### src/rtl/user_input_pkg.sv
// Shared scan-code constants, parser states and the default key map for the PS/2 user-input block.
package user_input_pkg;

    localparam logic [7:0] SC_E0 = 8'hE0;
    localparam logic [7:0] SC_F0 = 8'hF0;

    localparam logic [8:0] KC_LEFT   = 9'h16B;
    localparam logic [8:0] KC_RIGHT  = 9'h174;
    localparam logic [8:0] KC_DOWN   = 9'h172;
    localparam logic [8:0] KC_ROTATE = 9'h175;
    localparam logic [8:0] KC_DROP   = 9'h029;
    localparam logic [8:0] KC_NONE   = 9'h000;

    localparam int DEF_KEY_CNT = 8;

    // Slot 0 sits in the least significant 9 bits.
    localparam logic [DEF_KEY_CNT*9-1:0] DEF_KEY_CODES = {
        KC_NONE, KC_NONE, KC_NONE, KC_DROP, KC_ROTATE, KC_DOWN, KC_RIGHT, KC_LEFT
    };

    typedef enum logic [1:0] {
        PS_IDLE,
        PS_EXT,
        PS_BRK,
        PS_EXT_BRK
    } ps_state_e;

    typedef logic [$clog2(DEF_KEY_CNT)-1:0] user_event_t;

endpackage

### src/rtl/event_fifo_fwft.sv
// First-word-fall-through event queue; head is valid the cycle after the push that filled an empty queue.
// A push into a full queue is dropped and latches overflow_o, unless a pop frees the slot in the same cycle.
module event_fifo_fwft #(
    parameter int WIDTH = 3,
    parameter int DEPTH = 8,
    localparam int AW   = $clog2(DEPTH),
    localparam int CNTW = AW + 1
) (
    input  logic             clk_i,
    input  logic             rst_n_i,
    input  logic             push_i,
    input  logic [WIDTH-1:0] din_i,
    input  logic             pop_i,
    output logic [WIDTH-1:0] dout_o,
    output logic             empty_o,
    output logic             overflow_o
);

    logic [WIDTH-1:0] mem_q [DEPTH];
    logic [AW-1:0]    wr_ptr_q, wr_ptr_d;
    logic [AW-1:0]    rd_ptr_q, rd_ptr_d;
    logic [CNTW-1:0]  count_q, count_d;
    logic             ovf_q, ovf_d;
    logic             full, pop_ok, push_ok;

    always_comb begin
        full     = (count_q == CNTW'(DEPTH));
        empty_o  = (count_q == '0);
        pop_ok   = pop_i && !empty_o;
        push_ok  = push_i && (!full || pop_ok);
        wr_ptr_d = push_ok ? wr_ptr_q + AW'(1) : wr_ptr_q;
        rd_ptr_d = pop_ok  ? rd_ptr_q + AW'(1) : rd_ptr_q;
        ovf_d    = ovf_q || (push_i && !push_ok);
        count_d  = count_q;
        unique case ({push_ok, pop_ok})
            2'b10:   count_d = count_q + CNTW'(1);
            2'b01:   count_d = count_q - CNTW'(1);
            default: count_d = count_q;
        endcase
        dout_o     = empty_o ? '0 : mem_q[rd_ptr_q];
        overflow_o = ovf_q;
    end

    always_ff @(posedge clk_i) begin
        if (push_ok) begin
            mem_q[wr_ptr_q] <= din_i;
        end
    end

    always_ff @(posedge clk_i or negedge rst_n_i) begin
        if (!rst_n_i) begin
            wr_ptr_q <= '0;
            rd_ptr_q <= '0;
            count_q  <= '0;
            ovf_q    <= 1'b0;
        end else begin
            wr_ptr_q <= wr_ptr_d;
            rd_ptr_q <= rd_ptr_d;
            count_q  <= count_d;
            ovf_q    <= ovf_d;
        end
    end

endmodule

### src/rtl/user_input_repeat.sv
// PS/2 make/break decoder with per-key hold tracking and auto-repeat, feeding a FWFT event queue.
// Byte strobe at t -> event visible at t+3; events pushed into a full queue are dropped (sticky overflow_o).
module user_input_repeat
    import user_input_pkg::*;
#(
    parameter int                   KEY_CNT          = DEF_KEY_CNT,
    parameter logic [KEY_CNT*9-1:0] KEY_CODES        = DEF_KEY_CODES,
    parameter int                   FIFO_DEPTH       = 8,
    parameter int                   REPEAT_DELAY_CYC = 6_250_000,
    parameter int                   REPEAT_RATE_CYC  = 2_500_000,
    localparam int                  KW               = $clog2(KEY_CNT)
) (
    input  logic               clk_i,
    input  logic               rst_n_i,
    input  logic [7:0]         ps2_key_data_i,
    input  logic               ps2_key_data_en_i,
    input  logic [KEY_CNT-1:0] repeat_en_i,
    input  logic               user_event_rd_req_i,
    output logic [KW-1:0]      user_event_o,
    output logic               user_event_ready_o,
    output logic [KEY_CNT-1:0] held_o,
    output logic               overflow_o
);

    localparam int CMAX = (REPEAT_DELAY_CYC > REPEAT_RATE_CYC) ? REPEAT_DELAY_CYC : REPEAT_RATE_CYC;
    localparam int CW   = (CMAX > 1) ? $clog2(CMAX) : 1;
    localparam logic [CW-1:0] DELAY_LD = CW'(REPEAT_DELAY_CYC - 1);
    localparam logic [CW-1:0] RATE_LD  = CW'(REPEAT_RATE_CYC - 1);

    ps_state_e state_q, state_d;
    logic       code_vld_q, code_vld_d;
    logic       code_brk_q, code_brk_d;
    logic [8:0] code_q, code_d;

    logic          match_vld_q, match_vld_d;
    logic          match_brk_q, match_brk_d;
    logic [KW-1:0] match_idx_q, match_idx_d;

    logic [KEY_CNT-1:0]         held_q, held_d;
    logic [KEY_CNT-1:0]         pend_q, pend_d;
    logic [KEY_CNT-1:0][CW-1:0] cnt_q, cnt_d;

    logic [KEY_CNT-1:0] expire, rep_req, rep_grant;
    logic               make_new, push_vld, fifo_empty;
    logic [KW-1:0]      push_idx;

    always_comb begin
        state_d    = state_q;
        code_vld_d = 1'b0;
        code_brk_d = 1'b0;
        code_d     = code_q;
        if (ps2_key_data_en_i) begin
            unique case (state_q)
                PS_IDLE: begin
                    if (ps2_key_data_i == SC_E0) begin
                        state_d = PS_EXT;
                    end else if (ps2_key_data_i == SC_F0) begin
                        state_d = PS_BRK;
                    end else begin
                        code_vld_d = 1'b1;
                        code_d     = {1'b0, ps2_key_data_i};
                    end
                end
                PS_EXT: begin
                    if (ps2_key_data_i == SC_F0) begin
                        state_d = PS_EXT_BRK;
                    end else if (ps2_key_data_i != SC_E0) begin
                        state_d    = PS_IDLE;
                        code_vld_d = 1'b1;
                        code_d     = {1'b1, ps2_key_data_i};
                    end
                end
                PS_BRK: begin
                    state_d    = PS_IDLE;
                    code_vld_d = 1'b1;
                    code_brk_d = 1'b1;
                    code_d     = {1'b0, ps2_key_data_i};
                end
                PS_EXT_BRK: begin
                    state_d    = PS_IDLE;
                    code_vld_d = 1'b1;
                    code_brk_d = 1'b1;
                    code_d     = {1'b1, ps2_key_data_i};
                end
                default: state_d = PS_IDLE;
            endcase
        end
    end

    // Descending scan so the lowest matching slot wins; empty slots never match.
    always_comb begin
        match_vld_d = 1'b0;
        match_idx_d = '0;
        match_brk_d = code_brk_q;
        for (int i = KEY_CNT - 1; i >= 0; i--) begin
            if (code_vld_q && KEY_CODES[i*9 +: 9] != KC_NONE && KEY_CODES[i*9 +: 9] == code_q) begin
                match_vld_d = 1'b1;
                match_idx_d = KW'(i);
            end
        end
    end

    always_comb begin
        expire = '0;
        for (int i = 0; i < KEY_CNT; i++) begin
            expire[i] = held_q[i] && repeat_en_i[i] && (cnt_q[i] == '0);
        end
        rep_req  = pend_q | expire;
        make_new = match_vld_q && !match_brk_q && !held_q[match_idx_q];
    end

    // A fresh make outranks repeats; ungranted repeat requests stay pending.
    always_comb begin
        push_vld  = 1'b0;
        push_idx  = '0;
        rep_grant = '0;
        if (make_new) begin
            push_vld = 1'b1;
            push_idx = match_idx_q;
        end else if (|rep_req) begin
            push_vld = 1'b1;
            for (int i = KEY_CNT - 1; i >= 0; i--) begin
                if (rep_req[i]) begin
                    push_idx = KW'(i);
                end
            end
            rep_grant[push_idx] = 1'b1;
        end
    end

    always_comb begin
        held_d = held_q;
        pend_d = rep_req & ~rep_grant;
        cnt_d  = cnt_q;
        for (int i = 0; i < KEY_CNT; i++) begin
            if (held_q[i] && repeat_en_i[i]) begin
                cnt_d[i] = (cnt_q[i] == '0) ? RATE_LD : cnt_q[i] - CW'(1);
            end
            if (match_vld_q && match_idx_q == KW'(i)) begin
                if (match_brk_q) begin
                    held_d[i] = 1'b0;
                    pend_d[i] = 1'b0;
                end else if (!held_q[i]) begin
                    held_d[i] = 1'b1;
                    cnt_d[i]  = DELAY_LD;
                end
            end
        end
    end

    always_ff @(posedge clk_i or negedge rst_n_i) begin
        if (!rst_n_i) begin
            state_q     <= PS_IDLE;
            code_vld_q  <= 1'b0;
            code_brk_q  <= 1'b0;
            code_q      <= '0;
            match_vld_q <= 1'b0;
            match_brk_q <= 1'b0;
            match_idx_q <= '0;
            held_q      <= '0;
            pend_q      <= '0;
            cnt_q       <= '0;
        end else begin
            state_q     <= state_d;
            code_vld_q  <= code_vld_d;
            code_brk_q  <= code_brk_d;
            code_q      <= code_d;
            match_vld_q <= match_vld_d;
            match_brk_q <= match_brk_d;
            match_idx_q <= match_idx_d;
            held_q      <= held_d;
            pend_q      <= pend_d;
            cnt_q       <= cnt_d;
        end
    end

    event_fifo_fwft #(
        .WIDTH (KW),
        .DEPTH (FIFO_DEPTH)
    ) u_fifo (
        .clk_i      (clk_i),
        .rst_n_i    (rst_n_i),
        .push_i     (push_vld),
        .din_i      (push_idx),
        .pop_i      (user_event_rd_req_i),
        .dout_o     (user_event_o),
        .empty_o    (fifo_empty),
        .overflow_o (overflow_o)
    );

    assign user_event_ready_o = !fifo_empty;
    assign held_o             = held_q;

endmodule

### config.mk
export PLATFORM = asap7
export DESIGN_NAME = user_input_repeat
export DESIGN_NICKNAME = d
export VERILOG_FILES = /design/src/rtl/user_input_pkg.sv /design/src/rtl/event_fifo_fwft.sv /design/src/rtl/user_input_repeat.sv
export SDC_FILE = /design/constraint.sdc
export NUM_CORES = 1
export LEC_CHECK = 0
export BUFFER_PORTS_ARGS = -buffer_cell BUFx2_ASAP7_75t_R
export CAP_MARGIN = 40
export CORE_AREA = 0.5 0.5 28.6 28.8
export CORNER = WC
export DETAILED_ROUTE_END_ITERATION = 10
export DIE_AREA = 0 0 29.1 29.3
export PLACE_DENSITY_LB_ADDON = 0.15
export SYNTH_ARGS = -nofsm -noshare
export SYNTH_HDL_FRONTEND = slang
export SYNTH_HIERARCHICAL = 1
export SYNTH_MINIMUM_KEEP_SIZE = 0
export SYNTH_SLANG_ARGS = --single-unit
### constraint.sdc
# times in ps, capacitances in fF
create_clock -name clk_i -period 797 [get_ports clk_i]
set_input_delay 0 -clock clk_i [delete_from_list [all_inputs] [get_ports clk_i]]
set_output_delay 0 -clock clk_i [all_outputs]
set_load 1 [all_outputs]
==> summary.txt, run 1 <==
Drt
  – Post-Route WL: 4060 um
  – DRC violations left: 0
  – Vias after detailed routing: 13.3k
  – M3 WL: roughly 2000 um
  – Vias/cell: 6.86
  – DR iter-0 viols: 312
  – Pre-antenna DRT Iters: 4
  – Routed len/inst: roughly 2.1 um
  – Routed Antenna Nets: 0
  – M4 WL: 164 um
  – M2 Wirelength: 1840 um

Critical path
  – Worst-path fanout max: 10
  – CP cell instances: NOR2x1 -> AO21x1 -> AO221x1 -> OA211x2 -> AND3x1 -> NAND2x1 -> INVx1 -> NAND2x1 -> NOR2x1 -> FAx1 -> INVx1 -> OR5x1 -> AND4x1 -> NAND2x1
  – Crit end category: flip-flop
  – Gate family responsible for the most delay along the worst path: simple AND/OR/NAND/NOR gates
  – WP data arrival: 855 ps
  – Worst path slowest cell: DFFASRHQNx1
  – CP Class: flip-flop to flip-flop
  – CP required: 886 ps
  – Critical Path Start Type: flip-flop
  – CP peak stage delay: 136 ps
  – Most used cell, CP: NAND2x1
  – Buf/Inv on CP: 2

STA
  – Hold Vio Cnt, Final: 13
  – Final setup vio count: 0
  – Slew at the pin with the worst max-slew slack: 209 ps
  – Hold WS: -3.99 ps
  – Final Max Slew Viols: 0
  – Crit path time final: between 700 and 800 ps
  – Clock skew: 13.3 ps
  – Highest Clock Rate: 1.30 GHz
  – Worst slew margin: a little over a third
  – Final period util: 96.2%
  – Setup TNS: 0 ps
  – Post-route setup slack: between 30 and 40 ps

Logic synthesis
  – Most frequent cell after synthesis: DFFASRHQNx1
  – Area fraction in and, or, nand and nor cells after synthesis: around 27%
  – Avg Cell Area, Syn: 0.153 um^2
  – Xor-xnor portion of the synthesized cell area: 10.1%
  – Synth unique cells: 46
  – Synth Flop Type: DFFASRHQNx1
  – Largest family of logic cells by synthesized area: simple AND/OR/NAND/NOR gates
  – Post-synthesis sequential area ratio: 46.1%
  – Flops & latches, synth: 253
  – Largest cells by area after synthesis: DFFASRHQNx1, XNOR2x2, AND3x1
  – Syn Inst Count: 1331
  – Post-synthesis cell area: 203 um^2
  – Share of the synthesized area in the top cell type: between 40% and 50%
  – Synth cell count leaders: DFFASRHQNx1, AND3x1, XNOR2x2
  – Synth area leader: DFFASRHQNx1
  – Adder-cell share of the synthesized area: 0.100%
  – Synth warn: 33
  – Async set or reset register ratio after synthesis: 90.5%
  – Post-synthesis compound-gate area fraction: 12.5%

Final layout
  – Area growth syn-to-layout: 15.2%
  – Post-route cell area: around 230 um^2
  – Fillers: 3687
  – Fraction of layout cells with a size suffix above 1: 31.7%
  – Nets: 1687
  – Reg area: 93.8 um^2
  – Diodes inserted: 0
  – Multi-input gate area in the final layout: 102 um^2

Placement
  – Input/output buffers: 32
  – Dpl ws: approximately 34 ps
  – Placement Cell Area: 222 um^2
  – Post-DP HPWL: 2780 um
  – Routability cong.: ~0.53

Die
  – I/O pins: 33
  – Die Y: about 29 um
  – Die span in x: slightly below 30 um
  – Row count: 104
  – Die ar.: 853 um^2
  – Core area: 787 um^2
  – Initial Util: roughly a quarter

Clocking
  – Reg clk slew, reported paths: approximately 21 ps
  – Clk sink count: 253
  – H-tree levels: 1
  – Clk Latency, worst-skew pair: 128 ps
  – Clock buffer depth: 3
  – CTS tree: done
  – TritonCTS buffer count: 18
  – Clk root buf: BUFx8

Job
  – Max cap viols: 0

Global routing
  – Vias in the first global route: 12.3k
  – Global-route wire length before repair: about 6400 um
  – Largest net degree at the start of global routing: 68
  – Grt ovf: 0
  – GR Util All Layers: 5.72%

Power
  – PD cells: 2710 nW/um^2
  – Max rail drop VDD: 1.75 mV
  – Final Power: about 630 uW
  – Leakage: about 2.6 uW

Run status
  – Run status: finished with violations
  – Failing checks: negative hold slack

Worst hold path
  – HP Class: primary input to async pin
placed cells by master (no fill, tap or decap), types with 53 or more instances in the layout:
master,n
BUFx2,127
NAND2x1,76
INVx1,82
AO21x1,112
AND3x1,123
TIEHIx1,229
AND4x1,76
NOR2x1,53
XNOR2x2,114
DFFASRHQNx1,229
AND2x2,91
repair_timing:
action                                  CTS  global route
endpoints found under the hold margin   131             0
endpoints found under the setup margin    0             2
hold buffers                             67             0
setup buffers                             0             2
path summary, 6_finish.rpt:
| path | slack (ps) | cells after the start | to | startpoint |
|---|---|---|---|---|
| hold reg to reg | 67 | 1 | match_brk_q | code_brk_q |
| setup / recovery | 31 | 14 | u_fifo/count_q[2] | match_idx_q[1] |
| hold / removal | -4 | 5 | cnt_q[97] | rst_n_i |
| min in group clk_i | 4 | 5 | cnt_q[28] | repeat_en_i[1] |
| setup reg to reg | 31 | 14 | u_fifo/count_q[2] | match_idx_q[1] |
| max in group asynchronous | 720 | 5 | cnt_q[79] | rst_n_i |
cell type report:
type	count	area share (%)
clock buffers	25	2.70
clock inverters	6	0.305
inverters	91	1.77
multi-input cells	943	43.5
flip-flops and latches	253	40.0
well taps	261	3.25
tie cells	229	4.27
repair buffers	130	4.19
metal layers:
layer,vias up,share of wire [%],GRT usage (%)
M1,5068,-,-
M2,7827,45,14.5
M3,341,48,11.4
M4,49,4.0,0.914
M5,0,2.0,0.955
M6,0,0,0
M7,-,0,0
cell families (layout without fill, tap and decap cells):
group                      count (synthesis)  after routing
and+or+nand+nor                          574            574
DFF                                      253            253
AOI/OAI and AO/OA                        240            240
buffers and inverters                    133            252
xor gates and xnor gates                 128            128
other                                      2            229
adders and majority gates                  1              1
power by group:
| part | total, uW | switching (uW) | internal (uW) |
|---|---|---|---|
| clock | 241 | 110 | 131 |
| combinational | 116 | 57.7 | 56.9 |
| sequential | 277 | 20.5 | 256 |
| total | 635 | 189 | 443 |
state kept, by name (all words and copies together) (netlist names):
name / count
held_o: 8
u_fifo/wr_ptr_q: 3
u_fifo/mem_q: 24
match_idx_q: 3
code_q: 9
code_vld_q: 1
u_fifo/count_q: 4
code_brk_q: 1
state_q: 2
u_fifo/overflow_o: 1
pend_q: 8
cnt_q: 184
match_vld_q: 1
u_fifo/rd_ptr_q: 3
match_brk_q: 1
stage by stage:
stage               cells  util [%]  hold slack [ps]
CTS                  1936      29.8          0.00167
global route         1938      29.8            0.444
finish               1938      29.8            -3.99
global placement     1838      28.2             34.0
floorplan            1558         -            -28.2
detailed placement   1838      28.2             33.6
worst reg2reg max path: cells and delay by family, from the launching register on:
kind / cells / stage delay [ps]
AOI/OAI and AO/OA: 3 / 166
adders and majority gates: 1 / 52
buffers and inverters: 2 / 67
DFF: 1 / 136
and+or+nand+nor: 8 / 311
No activity file was read; power rests on OpenSTA's default activity.
==> inputs of run 2 (changes only) <==
CORE_AREA = 0.5 0.5 21 21.2   (was 0.5 0.5 28.6 28.8)
DIE_AREA = 0 0 21.5 21.7   (was 0 0 29.1 29.3)
==> run 2 against run 1 <==
The run now ends clean. Via count rose by 0.85%. Combinational power barely moved. Hold slack improved by 12 ps. Clock power rose by 13%. Sequential share of layout area rose by 0.060 points. Sequential cell count did not move. Routed wire length fell by 11%. Fmax fell by 0.46%. Critical path depth did not move. Final area fell by 0.15%. Critical path type unchanged.
==> summary.txt, run 2 (synthesized netlist as in run 1, its figures left out) <==
Clocking
  – Clk Latency, worst-skew pair: 140 ps (+12 ps)
  – H-tree levels: 2 (+1)
  – Clock buffer depth: 3 (unchanged)
  – Reg clk slew, reported paths: 21 ps (about the same)
  – TritonCTS buffer count: 35 (+17)
  – Clk root buf: BUFx4
  – Clk sink count: 253 (unchanged)
  – CTS tree: done

Die
  – Initial Util: 48.6% (+23 points)
  – Die ar.: 467 um^2 (-45%)
  – Die Y: 21.7 um (-26%)
  – Core area: 419 um^2 (-47%)
  – Row count: 76 (-27%)
  – Die span in x: 21.5 um (-26%)
  – I/O pins: 33 (unchanged)

Final layout
  – Top Registers: cnt_q x184, u_fifo/mem_q x24, code_q x9
  – Post-route cell area: 234 um^2 (-0.15%)
  – Diodes inserted: 0 (unchanged)
  – Nets: 1713 (+1.5%)
  – Fraction of layout cells with a size suffix above 1: 33.2% (+1.5 points)
  – Max FFs per register: 184 (unchanged)
  – Commonest cells after routing, fill and taps aside: DFFASRHQNx1, TIEHIx1, BUFx2
  – Area growth syn-to-layout: 15.0%
  – Top reg by flops: cnt_q

Critical path
  – CP Class: flip-flop to flip-flop
  – Crit. Startpoint: cnt_q[24]
  – WP data arrival: 875 ps (+20 ps)
  – Buf/Inv on CP: 2 (unchanged)
  – Crit end category: flip-flop
  – CP peak stage delay: 110 ps (-26 ps)
  – CP required: 902 ps (+16 ps)
  – Worst-path fanout max: 5 (-5)
  – Critical Path Start Type: flip-flop
  – Gate family responsible for the most delay along the worst path: simple AND/OR/NAND/NOR gates
  – Most used cell, CP: NAND2x1
  – Worst path slowest cell: DFFASRHQNx1
  – CP cell instances: NAND3x1 -> OR5x1 -> OR4x1 -> AND2x2 -> AND3x1 -> NAND2x1 -> INVx1 -> NAND2x1 -> NOR2x1 -> FAx1 -> INVx1 -> OR5x1 -> AND4x1 -> NAND2x1
  – Reg2Reg Launch Point: cnt_q[24]

STA
  – Setup TNS: 0 ps (unchanged)
  – Clock skew: 10.6 ps (-2.65 ps)
  – Worst slew margin: 19.4% (-15 points)
  – RSZ-0062 raised after global routing: false
  – Final Max Slew Viols: 0 (unchanged)
  – Hold Vio Cnt, Final: 0 (-13)
  – Slew at the pin with the worst max-slew slack: 258 ps (+49.4 ps)
  – Final period util: 96.6% (+0.44 points)
  – Highest Clock Rate: 1.30 GHz (-0.46%)
  – Crit path time final: 770 ps (+3.52 ps)
  – Hold WS: 7.90 ps (+11.9 ps)
  – Final setup vio count: 0 (unchanged)

Global routing
  – Vias in the first global route: 12.3k (-0.20%)
  – Global-route wire length before repair: 5930 um (-8.0%)
  – Largest net degree at the start of global routing: 78 (+15%)
  – GR Util All Layers: 9.45% (+3.7 points)
  – Grt ovf: 0 (unchanged)

Job
  – Max cap viols: 0 (unchanged)

Power
  – PD cells: 2840 nW/um^2 (+4.9%)
  – Max rail drop VDD: 2.42 mV (+38%)
  – Leakage: 2.66 uW (+1.4%)

Placement
  – Input/output buffers: 32 (unchanged)
  – Routability cong.: 0.542 (+2.1%)
  – Post-DP HPWL: 2440 um (-12%)
  – Placement Cell Area: 218 um^2 (-1.7%)

Run status
  – Run status: completed

Worst hold path
  – HP Class: primary input to async pin

Drt
  – Routed Antenna Nets: 0 (unchanged)
  – DRC violations left: 0 (unchanged)
  – Vias after detailed routing: 13.4k (+0.85%)
  – Post-Route WL: 3610 um (-11%)
  – DR iter-0 viols: 290 (-7.1%)
  – Pre-antenna DRT Iters: 4 (unchanged)
  – Routed len/inst: 1.94 um (-7.6%)
  – Vias/cell: 7.18 (+4.7%)
run 2: final timing paths:
check / slack [ps] / end / cells after the start
worst max-delay path: 27 / u_fifo/count_q[2] / 14
worst min-delay path: 8 / cnt_q[10] / 6
worst max register to register: 27 / u_fifo/count_q[2] / 14
worst min register to register: 68 / match_brk_q / 1
max in group asynchronous: 605 / u_fifo/count_q[3] / 7
min in group clk_i: 11 / cnt_q[96] / 6
run 2: per-layer routing:
metal,wire length (um),share of wire (%),track usage (%)
M2,1420,39,22.8
M3,1850,51,19.4
M4,246,6.8,1.92
M5,92,2.5,2.28
M6,1,0.028,0
M7,0,0,0
run 2: worst register-to-register path: cells and delay by family, from the launching register on:
| kind | cells | stage delay (ps) |
|---|---|---|
| and+or+nand+nor | 11 | 500 |
| DFF | 1 | 110 |
| buffers and inverters | 2 | 69 |
| adders and majority gates | 1 | 57 |
run 2: through the flow:
step	cells	setup slack, ps	util, %	power [uW]
finish	1867	27.2	55.9	665
global route	1867	2.19	55.9	688
CTS	1866	19.6	55.8	669
detailed placement	1721	27.7	52.1	391
global placement	1721	40.6	52.1	390
floorplan	1558	23.1	-	372
run 2: final cells by class:
class | instances | area (um^2)
clock buffers | 60 | 9.17
fillers | 2114 | 185
inverters | 91 | 4.16
multi-input cells | 943 | 102
flip-flops and latches | 253 | 93.8
well taps | 152 | 4.43
tie cells | 229 | 10.0
repair buffers | 139 | 10.5
run 2: power by group:
| group | total (uW) | internal (uW) | switching [uW] |
|---|---|---|---|
| Combinational | 113 | 56.6 | 54.4 |
| Clock | 273 | 168 | 105 |
| Sequential | 279 | 255 | 22.9 |
| Total | 665 | 480 | 182 |
run 2: timing repair:
action                                  4_1_cts  5_1_grt
setup buffers                                 0        1
endpoints found under the setup margin        0        2
hold endpoints to repair                    282        0
hold buffers                                 85        0
